File: config.mk
export PLATFORM = ihp-sg13g2
export DESIGN_NAME = piece_queue
export DESIGN_NICKNAME = d
export VERILOG_FILES = /design/src/rtl/piece_queue.sv
export SDC_FILE = /design/constraint.sdc
export NUM_CORES = 1
export LEC_CHECK = 0
export ABC_AREA = 1
export BUFFER_PORTS_ARGS = -buffer_cell sg13g2_buf_2
export CAP_MARGIN = 0
export CORE_UTILIZATION = 51
export DETAILED_ROUTE_END_ITERATION = 7
export PLACE_DENSITY = 0.76
export REMOVE_ABC_BUFFERS = 1
export SYNTH_ARGS = -nofsm -noshare
export SYNTH_HDL_FRONTEND = slang
export SYNTH_SLANG_ARGS = --single-unit
File: constraint.sdc
create_clock -name clk -period 0.9 [get_ports clk]
set_clock_uncertainty 0.05 [all_clocks]
set_input_delay 0.18 -clock clk [delete_from_list [all_inputs] [get_ports clk]]
set_output_delay 0.18 -clock clk [all_outputs]
set_load 0.01 [all_outputs]
File: src/rtl/piece_queue.sv
// piece_queue
//   Turns the raw 3-bit LFSR value into legal tetromino codes 1..7, buffers
//   them in a small circular preview FIFO, and serves them to the game FSM
//   over a request/valid handshake together with a fixed RGB444 colour.
//
// Handshake: spawn_req is a one-cycle request pulse. If the queue holds a
//   piece, the head is popped on that edge and spawn_valid is high for exactly
//   the following cycle, with spawn_piece/spawn_colour valid in that cycle.
//   If the queue is empty, the request is parked (req_pending=1) and served
//   on the first cycle the queue becomes non-empty. Requests arriving while
//   parked, or during the cycle spawn_valid is high, are dropped (no queueing).
//
// Ports:
//   clk          system clock
//   reset        synchronous, active-high
//   rnd_in       raw random value, sampled every cycle
//   spawn_req    request pulse from the game FSM
//   spawn_valid  one-cycle pulse, spawn_piece/spawn_colour valid
//   spawn_piece  served piece code 1..7 (held after the pulse)
//   spawn_colour RGB444 colour of spawn_piece (held after the pulse)
//   next_piece   head of queue, 0 when empty
//   next_valid   queue non-empty
//   count        pieces held, 0..DEPTH
//   req_pending  a request is waiting for the queue to fill
//   dbg_state    serve FSM state (0 IDLE, 1 WAIT)
module piece_queue #(
  parameter int DEPTH     = 3,
  parameter int NO_REPEAT = 1
) (
  input  logic        clk,
  input  logic        reset,
  input  logic [2:0]  rnd_in,
  input  logic        spawn_req,
  output logic        spawn_valid,
  output logic [2:0]  spawn_piece,
  output logic [11:0] spawn_colour,
  output logic [2:0]  next_piece,
  output logic        next_valid,
  output logic [2:0]  count,
  output logic        req_pending,
  output logic        dbg_state
);

  localparam int PW = (DEPTH <= 2) ? 1 : 2;

  typedef enum logic {
    ST_IDLE = 1'b0,
    ST_WAIT = 1'b1
  } state_t;

  state_t          r_state;
  state_t          w_state_nxt;

  logic [2:0]      r_q [DEPTH];
  logic [PW-1:0]   r_head;
  logic [PW-1:0]   r_tail;
  logic [2:0]      r_count;
  logic [2:0]      r_last;
  logic            r_reroll_used;
  logic            r_spawn_valid;
  logic [2:0]      r_spawn_piece;
  logic [11:0]     r_spawn_colour;

  logic            w_nonempty;
  logic            w_pop;
  logic            w_slot;
  logic            w_is_zero;
  logic            w_is_repeat;
  logic            w_push;
  logic            w_reroll;
  logic [2:0]      w_head_piece;
  logic [11:0]     w_head_colour;

  function automatic logic [PW-1:0] ptr_inc(input logic [PW-1:0] p);
    if (p == PW'(DEPTH - 1)) return '0;
    return PW'(p + 1'b1);
  endfunction

  assign w_nonempty   = (r_count != 3'd0);
  assign w_head_piece = r_q[r_head];

  // Serve FSM: next state and pop decision.
  always_comb begin
    w_state_nxt = r_state;
    w_pop       = 1'b0;
    case (r_state)
      ST_IDLE: begin
        // A request overlapping the spawn_valid cycle is dropped.
        if (spawn_req && !r_spawn_valid) begin
          if (w_nonempty) w_pop = 1'b1;
          else            w_state_nxt = ST_WAIT;
        end
      end
      ST_WAIT: begin
        if (w_nonempty) begin
          w_pop       = 1'b1;
          w_state_nxt = ST_IDLE;
        end
      end
      default: w_state_nxt = ST_IDLE;
    endcase
  end

  always_ff @(posedge clk) begin
    if (reset) r_state <= ST_IDLE;
    else       r_state <= w_state_nxt;
  end

  // Candidate acceptance. A full queue only takes a candidate when the head
  // leaves on the same edge. A rejected repeat spends the single reroll, so
  // at most one back-to-back duplicate is ever filtered.
  assign w_slot      = (r_count < 3'(DEPTH)) || w_pop;
  assign w_is_zero   = (rnd_in == 3'd0);
  assign w_is_repeat = (NO_REPEAT != 0) && (rnd_in == r_last) && !r_reroll_used;
  assign w_push      = w_slot && !w_is_zero && !w_is_repeat;
  assign w_reroll    = w_slot && !w_is_zero && w_is_repeat;

  always_comb begin
    w_head_colour = 12'h000;
    case (w_head_piece)
      3'd1:    w_head_colour = 12'h0FF;
      3'd2:    w_head_colour = 12'hFF0;
      3'd3:    w_head_colour = 12'hA0F;
      3'd4:    w_head_colour = 12'h0F0;
      3'd5:    w_head_colour = 12'hF00;
      3'd6:    w_head_colour = 12'h00F;
      3'd7:    w_head_colour = 12'hF80;
      default: w_head_colour = 12'h000;
    endcase
  end

  always_ff @(posedge clk) begin
    if (reset) begin
      for (int i = 0; i < DEPTH; i++) r_q[i] <= 3'd0;
      r_head         <= '0;
      r_tail         <= '0;
      r_count        <= 3'd0;
      r_last         <= 3'd0;
      r_reroll_used  <= 1'b0;
      r_spawn_valid  <= 1'b0;
      r_spawn_piece  <= 3'd0;
      r_spawn_colour <= 12'h000;
    end else begin
      r_spawn_valid <= w_pop;
      if (w_pop) begin
        r_spawn_piece  <= w_head_piece;
        r_spawn_colour <= w_head_colour;
        r_head         <= ptr_inc(r_head);
      end
      if (w_push) begin
        r_q[r_tail]   <= rnd_in;
        r_tail        <= ptr_inc(r_tail);
        r_last        <= rnd_in;
        r_reroll_used <= 1'b0;
      end else if (w_reroll) begin
        r_reroll_used <= 1'b1;
      end
      case ({w_push, w_pop})
        2'b10:   r_count <= r_count + 3'd1;
        2'b01:   r_count <= r_count - 3'd1;
        default: r_count <= r_count;
      endcase
    end
  end

  assign spawn_valid  = r_spawn_valid;
  assign spawn_piece  = r_spawn_piece;
  assign spawn_colour = r_spawn_colour;
  assign next_piece   = w_nonempty ? w_head_piece : 3'd0;
  assign next_valid   = w_nonempty;
  assign count        = r_count;
  assign req_pending  = (r_state == ST_WAIT);
  assign dbg_state    = r_state;

endmodule

==> metrics.md, run 1 <==
| Metric | Value |
|---|---|
| Status | `complete, but fails checks` |
| Failing checks | `setup timing` |
| Dpl ws | `-0.273 ns` |
| Dpl hpwl | `4500 µm` |
| Layout Cells excl Fill | `374` |
| Synthesis-to-layout area growth | `54.0%` |
| Drt drc | `0` |
| Fmax | `0.826 GHz` |
| CP endpoint | `r_q[1][2]` |
| Leakage | `107 nW` |
| Initial Util | `0.543` |
| Warnings from Yosys | `1` |
| R2R cell count | `11` |
| Metal4 routed WL | `900 µm` |
| Fin. max-slew vios | `0` |
| Final worst slack | `-0.311 ns` |
| RSZ-0062 raised after global routing | `true` |
| Worst skew pair latency | `0.22 ns` |
| CTS H-tree depth | `3` |
| IO Pins | `31` |
| Max VDD drop | `~17 mV` |
| Clk root buf | `buf_4` |
| DRT Pass-1 Iters | `4` |
| Yosys cell types | `23` |
| Fin. Hold Viols | `0` |
| Synth top cells by count | `72 x nand2_1, 35 x dfrbpq_1, 21 x nor2_1` |
| # diodes | `0` |
| Tapcells | `0` |
| Initial antenna violation count | `0` |
| Routed wl Metal3 | `2930 µm` |
| Drt first-iter violations | `244` |
| Max-fanout violation count | `0` |
| WS Path Type | `flip-flop to flip-flop` |
| Synthesized area | `3250 µm²` |
| Fin Hold WS | `0.215 ns` |
| Layout cell share with drive strength beyond 1 | `0.430` |
| Final core area utilization | `0.836` |
| NumNets Final | `377` |
| Slew headroom | `0.915` |
| Final setup viols | `38` |
| Number of global-route vias before repair | `1,796` |
| CP Capture Type | `flip-flop` |
| WP data arrival | `1.26 ns` |
| Total wire length | `8760 µm` |
| Cell total after placement | `329` |
| Worst reg2reg endpoint | `r_q[1][2]` |
| Slew @ Worst Pin | `between 0.2 and 0.25 ns` |
| CTS buffer count | `9` |
| Final ANT Viol Nets | `0` |
| Max-Cap Viols | `0` |
| Critical Path RT | `between 0.9 and 1 ns` |
| Syn_area_per_cell | `14.3 µm²` |
| Post-route clock period utilization | `1.35` |
| CTS tree | `built` |
| Count leader, synth | `nand2_1` |
| Total global-route track usage | `0.0753` |
| Clock sinks | `35` |
| Number of vias per cell | `5.59` |
| CTS hold repair buffers | `0` |
| Min-delay worst type | `input pin to flip-flop` |
| CTS clk-pin slew, worst paths | `about 0.040 ns` |
| Fin crit period | `between 1 and 1.5 ns` |
| FF-to-FF Start | `spawn_valid` |
| Clk buf depth | `2` |
| Largest net degree at the start of global routing | `9` |
| Worst setup SP type | `flip-flop` |
| PD cells | `1250 nW/µm²` |
| RD Place Congestion | `0.466` |
| Reg2reg setup slack | `-0.31 ns` |
| Sequential share of the synthesized area | `0.527` |
| Metal2 wire length | `4920 µm` |
| DIE WIDTH | `115 µm` |
| Synth area leader | `dfrbpq_1` |
| Total number of vias | `2,092` |
| Synth Register Bits | `35` |
| Wire length per cell | `23.4 µm` |
| Ranking of synthesized cells by area | `dfrbpq_1 53%, nand2_1 16%, nand3_1 5.6%` |
| Die Area | `13,200 µm²` |
| Die height | `115 µm` |
| CP Launch Point | `spawn_valid` |
| Synth Instances | `between 200 and 250` |
| First-pass GRT wire length | `10,700 µm` |
| Main synth FF type | `dfrbpq_1` |
| Sum Neg Setup Slack | `-8.85 ns` |
| FP Rows | `20` |
| IO buf count | `30` |
| Max FO, Critical Path | `8` |
| Share of the synthesized area in the top cell type | `0.527` |
| Total core area | `5990 µm²` |
| Grt ovf | `0` |
[state kept, by name, summed over array words and instances (netlist names), named ones only]
name           cells
spawn_piece        3
r_reroll_used      1
count              3
spawn_valid        1
r_tail             2
spawn_colour       5
r_last             3
r_q               12
r_head             2
dbg_state          1
[per-layer routing]
layer,global-route usage,part of all wire,vias up
Metal1,-,-,999
Metal2,0.218,0.56,946
Metal3,0.0967,0.33,147
Metal4,0.00110,0.10,0
Metal5,0,0,-
[worst min-delay path by stage]
stage,from,end,cells past startpoint
after floorplan,reset,count[0],1
after global placement,r_q[1][0],r_q[1][0],2
after detailed placement,r_q[0][0],r_q[0][0],2
after CTS,spawn_req,dbg_state,4
after global routing,reset,r_q[0][2],4
final,reset,r_q[0][2],4
[stage by stage]
stage	area [µm²]	total power, mW
floorplan	3390	3.52
CTS	4620	5.49
global placement	4050	4.19
finish	5010	6.26
detailed placement	4050	4.23
global route	5010	6.55
[cells by family after synthesis]
| logic type | after synthesis | synth area share |
|---|---|---|
| simple gates | 129 | 0.314 |
| xor+xnor | 4 | 0.0179 |
| flops | 35 | 0.527 |
| other cells | 1 | 0.00223 |
| buf+inv | 34 | 0.0709 |
| compound gates | 24 | 0.0681 |
[cell type report]
type                    instances  area [µm²]
clock buffers                   9         131
clock inverters                 5        27.2
fillers                       205         982
inverters                      22         149
multi-input cells             157        1560
flip-flops and latches         35        1730
tie cells                      35         254
repair buffers                111        1150
[timing repair]
action | CTS | global route
setup buffers | 21 | 17
pin swaps | 30 | 23
gates resized for setup | 59 | 68
endpoints found under the setup margin | 37 | 40
[where the power goes]
part	internal [mW]	switching (mW)	total, mW
logic	1.37	1.31	2.69
registers	2.62	0.188	2.80
clock network	0.383	0.382	0.765
total	4.37	1.88	6.26
[critical path: stages, from the launching register on]
cell	delay [ns]
dfrbpq_1	0.19
inv_2	0.04
nand2_2	0.05
nand2_2	0.05
nor2_2	0.04
nor2b_2	0.07
nand2_2	0.08
nor2_2	0.16
buf_2	0.13
buf_8	0.08
nand3_1	0.10
nand2_2	0.06
[layout by cell type, fill, tap and decap left out, drive strengths merged]
master | synthesis | routed
xor2 | 3 | 3
o21ai | 8 | 8
tiehi | 1 | 35
nor3 | 1 | 1
nor2b | 6 | 6
nand3 | 20 | 20
nor2 | 22 | 22
and3 | 1 | 1
nand2b | 2 | 2
nand4 | 3 | 3
inv | 22 | 27
nand2 | 74 | 74
buf | 12 | 120
a21o | 1 | 1
a21oi | 15 | 15
dfrbpq | 35 | 35
xnor2 | 1 | 1
Power figures use the tool's default switching activity.
==> inputs of run 2 (changes only) <==
--- a/config.mk
+++ b/config.mk
@@ -12,6 +12,7 @@
 export DETAILED_ROUTE_END_ITERATION = 7
 export PLACE_DENSITY = 0.76
 export REMOVE_ABC_BUFFERS = 1
+export SKIP_CTS_REPAIR_TIMING = 1
 export SYNTH_ARGS = -nofsm -noshare
 export SYNTH_HDL_FRONTEND = slang
 export SYNTH_SLANG_ARGS = --single-unit
==> metrics.md, run 2 (synthesis results as in run 1) <==
| Metric | Value |
|---|---|
| Fin. Hold Viols | `0` |
| Cell total after placement | `329` |
| Initial Util | `0.543` |
| CTS clk-pin slew, worst paths | `around 0.050 ns` |
| Max VDD drop | `9.95 mV` |
| Sum Neg Setup Slack | `-5.86 ns` |
| Metal4 routed WL | `348 µm` |
| WS Path Type | `flip-flop to output pin` |
| Slew headroom | `0.914` |
| Fin Hold WS | `a little under 0.2 ns` |
| Largest Register | `r_q` |
| CTS tree | `built` |
| Tapcells | `0` |
| Die height | `115 µm` |
| Critical Path RT | `0.67 ns` |
| FP Rows | `20` |
| Max-Cap Viols | `0` |
| Top layer reached by signal wires | `Metal5` |
| Clk root buf | `buf_4` |
| NumNets Final | `around 360` |
| Most common cell after layout, fill and taps aside | `buf_1` |
| Drt first-iter violations | `144` |
| Most frequent cells in the layout | `43 x buf_1, 40 x nand2_1, 37 x buf_2, 35 x tiehi, 34 x nand2_2` |
| Final setup viols | `37` |
| Internal power | `4.16 mW` |
| First-pass GRT wire length | `9220 µm` |
| IO Pins | `31` |
| Cell area after layout | `between 4000 and 5000 µm²` |
| Fmax | `0.858 GHz` |
| Synthesis-to-layout area growth | `48.5%` |
| Failing checks | `setup timing` |
| PD cells | `1210 nW/µm²` |
| Total number of vias | `1,835` |
| Total global-route track usage | `0.0639` |
| Layout cell share with drive strength beyond 1 | `0.384` |
| Wire length per cell | `between 15 and 20 µm` |
| Clock sinks | `35` |
| Post-route clock period utilization | `1.29` |
| Dpl hpwl | `4500 µm` |
| Psw | `1.68 mW` |
| CTS buffer count | `9` |
| Layout Cells excl Fill | `approximately 360` |
| Max FO, Critical Path | `6` |
| CTS H-tree depth | `3` |
| Sw frac | `0.287` |
| Drt drc | `0` |
| Max reg flops | `12` |
| RSZ-0062 raised after global routing | `true` |
| Initial antenna violation count | `0` |
| Fin. max-slew vios | `0` |
| CP Capture Type | `output pin` |
| IO buf count | `30` |
| Grt ovf | `0` |
| Routed wl Metal3 | `2510 µm` |
| Total core area | `between 5000 and 6000 µm²` |
| Metal2 wire length | `between 4000 and 5000 µm` |
| Min-delay worst type | `input pin to flip-flop` |
| Final worst slack | `-0.265 ns` |
| Die Area | `13,200 µm²` |
| Number of global-route vias before repair | `between 1.5k and 2k` |
| Final ANT Viol Nets | `0` |
| DRT Pass-1 Iters | `4` |
| Slew @ Worst Pin | `0.216 ns` |
| WP data arrival | `0.94 ns` |
| DIE WIDTH | `between 100 and 150 µm` |
| Leakage | `113 nW` |
| Number of vias per cell | `5.11` |
| RD Place Congestion | `0.466` |
| Clk buf depth | `2` |
| Total wire length | `a little over 7000 µm` |
| Status | `complete, but fails checks` |
| Area post-placement | `4050 µm²` |
| Largest net degree at the start of global routing | `9` |
| Worst skew pair latency | `0.22 ns` |
| Fin crit period | `1.17 ns` |
| Flop pwr share | `0.478` |
| Worst setup SP type | `flip-flop` |
| Max-fanout violation count | `0` |
| Combinational share of power | `0.391` |
| # diodes | `0` |
| Clock share of power | `0.131` |
run 2: cell count changes in the layout (fill, tap and decap cells not counted), moves of 2 or more:
cell,previous run,this run
buf_4,9,11
nor2_1,6,9
nand2_2,40,34
buf_1,48,43
a21oi_2,12,8
inv_4,3,1
buf_2,47,37
a21oi_1,3,7
nand2_1,34,40
buf_8,16,13
nor2_2,16,13
run 2: final cells by class:
class / count / area, µm²
Fill cell: 228 / 1160
Inverter: 22 / 140
Timing Repair Buffer: 96 / 1030
Multi-Input combinational cell: 157 / 1520
Clock buffer: 9 / 131
Sequential cell: 35 / 1730
Clock inverter: 5 / 27.2
Tie cell: 35 / 254
run 2: critical path, cell delays in order, from the launching register on:
cell      delay (ns)
dfrbpq_2        0.21
buf_8           0.09
nand2_2         0.03
nand2_2         0.04
nor2b_2         0.07
inv_2           0.04
nand2_2         0.04
buf_2           0.09
nor2_2          0.03
buf_2           0.08
run 2: path summary, 6_finish.rpt:
kind,start,end,slack (ns),cells after the start
worst max-delay path,flip-flop,next_piece[1],-0.27,9
worst min-delay path,reset,r_q[2][1],0.19,4
worst max register to register,spawn_valid,r_q[1][0],-0.24,11
worst min register to register,r_q[0][0],r_q[0][0],0.24,2
run 2: power by group through the flow:
stage / Combinational, mW / Clock (mW) / Sequential, mW
finish: 2.28 / 0.767 / 2.79
global route: 2.47 / 0.850 / 2.81
global placement: 1.43 / 0 / 2.76
CTS: 1.47 / 0.762 / 2.74
detailed placement: 1.46 / 0 / 2.77
floorplan: 0.697 / 0 / 2.82
run 2: routing by layer:
layer,global-route usage,vias up
Metal5,0,-
Metal4,0,2
Metal1,-,972
Metal3,0.0922,61
Metal2,0.173,800
run 2: stage by stage:
| step | utilization | setup slack, ns | total power, mW |
|---|---|---|---|
| after global placement | 0.677 | -0.244 | 4.19 |
| after floorplan | - | -0.287 | 3.52 |
| after detailed placement | 0.677 | -0.273 | 4.23 |
| after global routing | 0.806 | -0.364 | 6.13 |
| after CTS | 0.703 | -0.309 | 4.97 |
| final | 0.806 | -0.265 | 5.83 |
==> inputs of run 3 (changes only) <==
--- a/config.mk
+++ b/config.mk
@@ -5,12 +5,11 @@
 export SDC_FILE = /design/constraint.sdc
 export NUM_CORES = 1
 export LEC_CHECK = 0
-export ABC_AREA = 1
 export BUFFER_PORTS_ARGS = -buffer_cell sg13g2_buf_2
 export CAP_MARGIN = 0
-export CORE_UTILIZATION = 51
+export CORE_UTILIZATION = 50
 export DETAILED_ROUTE_END_ITERATION = 7
-export PLACE_DENSITY = 0.76
+export PLACE_DENSITY = 0.75
 export REMOVE_ABC_BUFFERS = 1
 export SKIP_CTS_REPAIR_TIMING = 1
 export SYNTH_ARGS = -nofsm -noshare
==> metrics.md, run 3 <==
| Metric | Value |
|---|---|
| Clock sinks | `35` |
| Max reg flops | `12` |
| Fin crit period | `1.23 ns` |
| Dpl hpwl | `4310 µm` |
| Fmax | `0.812 GHz` |
| Slew headroom | `0.901` |
| Hold path depth | `3` |
| Critical path, cell by cell | `buf_8 > mux4_1 > and2_1 > buf_2` |
| IO buf count | `30` |
| Synthesis-to-layout area growth | `48.6%` |
| NumNets Final | `323` |
| Synth Register Bits | `35` |
| Max-fanout violation count | `0` |
| Most common cell after layout, fill and taps aside | `buf_1` |
| PD cells | `1190 nW/µm²` |
| Max FO, Critical Path | `5` |
| Total core area | `5990 µm²` |
| Max-Cap Viols | `0` |
| Warnings from Yosys | `1` |
| Tapcells | `0` |
| Critical Path RT | `0.67 ns` |
| Drt first-iter violations | `75` |
| Number of global-route vias before repair | `1,504` |
| First-pass GRT wire length | `8680 µm` |
| Sum Neg Setup Slack | `-8.23 ns` |
| Clk root buf | `buf_4` |
| Fin. max-slew vios | `0` |
| # diodes | `0` |
| Final worst slack | `-0.332 ns` |
| Critical path depth | `4` |
| Final core area utilization | `0.786` |
| Total wire length | `6820 µm` |
| Area post-placement | `4030 µm²` |
| Slowest-stage cell, CP | `mux4_1` |
| CP bufs+invs | `2` |
| Ranking of synthesized cells by area | `dfrbpq_1 54%, a21oi_1 7.2%, nand2_1 5.7%` |
| Largest net degree at the start of global routing | `9` |
| Main synth FF type | `dfrbpq_1` |
| Register Area | `roughly 1700 µm²` |
| Final setup viols | `38` |
| CTS buffer count | `9` |
| Slew @ Worst Pin | `0.248 ns` |
| Cell total after placement | `283` |
| Fin Hold WS | `0.146 ns` |
| Multi-input gate area | `1480 µm²` |
| FP Rows | `20` |
| Grt ovf | `0` |
| IO Pins | `31` |
| Wire length per cell | `21.3 µm` |
| CTS clk-pin slew, worst paths | `0.04 ns` |
| Yosys cell types | `28` |
| RD Place Congestion | `0.468` |
| Failing checks | `setup timing` |
| Drt drc | `0` |
| Most frequent cells in the layout | `54 x buf_1, 42 x buf_2, 35 x tiehi, 27 x dfrbpq_1` |
| Critical Path Max Stage Delay | `0.27 ns` |
| Clk buf depth | `2` |
| CTS H-tree depth | `3` |
| Worst skew pair latency | `0.23 ns` |
| Die height | `115 µm` |
| Synth top cells by count | `35 x dfrbpq_1, 25 x a21oi_1, 25 x nand2_1` |
| Largest delay share family, worst path | `multiplexers` |
| Layout Cells excl Fill | `320` |
| Initial Util | `0.529` |
| Largest Register | `r_q` |
| DRT Pass-1 Iters | `4` |
| Synth area leader | `dfrbpq_1` |
| WS Path Type | `flip-flop to output pin` |
| Die Area | `13,100 µm²` |
| Post-route clock period utilization | `1.37` |
| Syn_area_per_cell | `17.9 µm²` |
| Share of the synthesized area in the top cell type | `0.541` |
| Number of vias per cell | `5.23` |
| Min-delay worst type | `input pin to flip-flop` |
| WP data arrival | `1.00 ns` |
| Synth Instances | `177` |
| Fill cells | `about 230` |
| Dpl ws | `-0.337 ns` |
| Cell area after layout | `4710 µm²` |
| CP Capture Type | `output pin` |
| Initial antenna violation count | `0` |
| Total global-route track usage | `0.0618` |
| Max VDD drop | `6.89 mV` |
| PnR Total Power | `around 5.6 mW` |
| Fin. Hold Viols | `0` |
| Worst setup SP type | `flip-flop` |
| Synthesized area | `3170 µm²` |
| CTS tree | `built` |
| Status | `complete, but fails checks` |
| RSZ-0062 raised after global routing | `true` |
| DIE WIDTH | `115 µm` |
| Final ANT Viol Nets | `0` |
| Leakage | `118 nW` |
| Count leader, synth | `dfrbpq_1` |
| Sequential share of the synthesized area | `0.541` |
| Layout cell share with drive strength beyond 1 | `0.359` |
| Total number of vias | `between 1.5k and 2k` |
| R2R cell count | `6` |
run 3: changes by cell type in the layout (fill, tap and decap cells not counted), sizes merged, moves of 8 or more:
| cell | delta |
|---|---|
| nand2b | +12 |
| a21oi | +10 |
| buf | +13 |
| nand3 | -19 |
| inv | -19 |
| nor2 | -8 |
| nand2 | -49 |
run 3: worst min-delay path, stage by stage:
cell and delay, ns:
buf_2 0.06, buf_2 0.10, a21oi_1 0.04
run 3: worst paths after layout:
path	startpoint	end	slack, ns
max reg2reg	r_last[1]	r_q[3][0]	-0.31
max	flip-flop	next_piece[0]	-0.33
min reg2reg	spawn_piece[0]	spawn_piece[0]	0.25
min	reset	r_last[2]	0.15
run 3: layer usage:
metal,wire length [µm],track usage
Metal5,0,0
Metal4,253,0.00147
Metal3,2800,0.0966
Metal2,3760,0.157
run 3: cells by family (layout without fill, tap and decap cells):
group / Yosys count / after routing / share of synthesized area
buffers and inverters: 17 / 126 / 0.0435
flip-flops: 35 / 35 / 0.541
XOR/XNOR: 6 / 6 / 0.0275
multiplexers: 9 / 9 / 0.0710
AND/OR/NAND/NOR: 76 / 76 / 0.220
other: 1 / 35 / 0.00229
AO/OA/AOI/OAI: 33 / 33 / 0.0945
run 3: power by group:
group	internal, mW	switching (mW)
registers	2.57	0.178
logic	1.20	0.901
clock network	0.383	0.383
total	4.14	1.46
run 3: cell type report:
type,count,share of cell area
Clock buffer,9,0.0278
Multi-Input combinational cell,124,0.314
Inverter,3,0.00386
Sequential cell,35,0.367
Clock inverter,5,0.00578
Tie cell,35,0.0540
Timing Repair Buffer,109,0.227
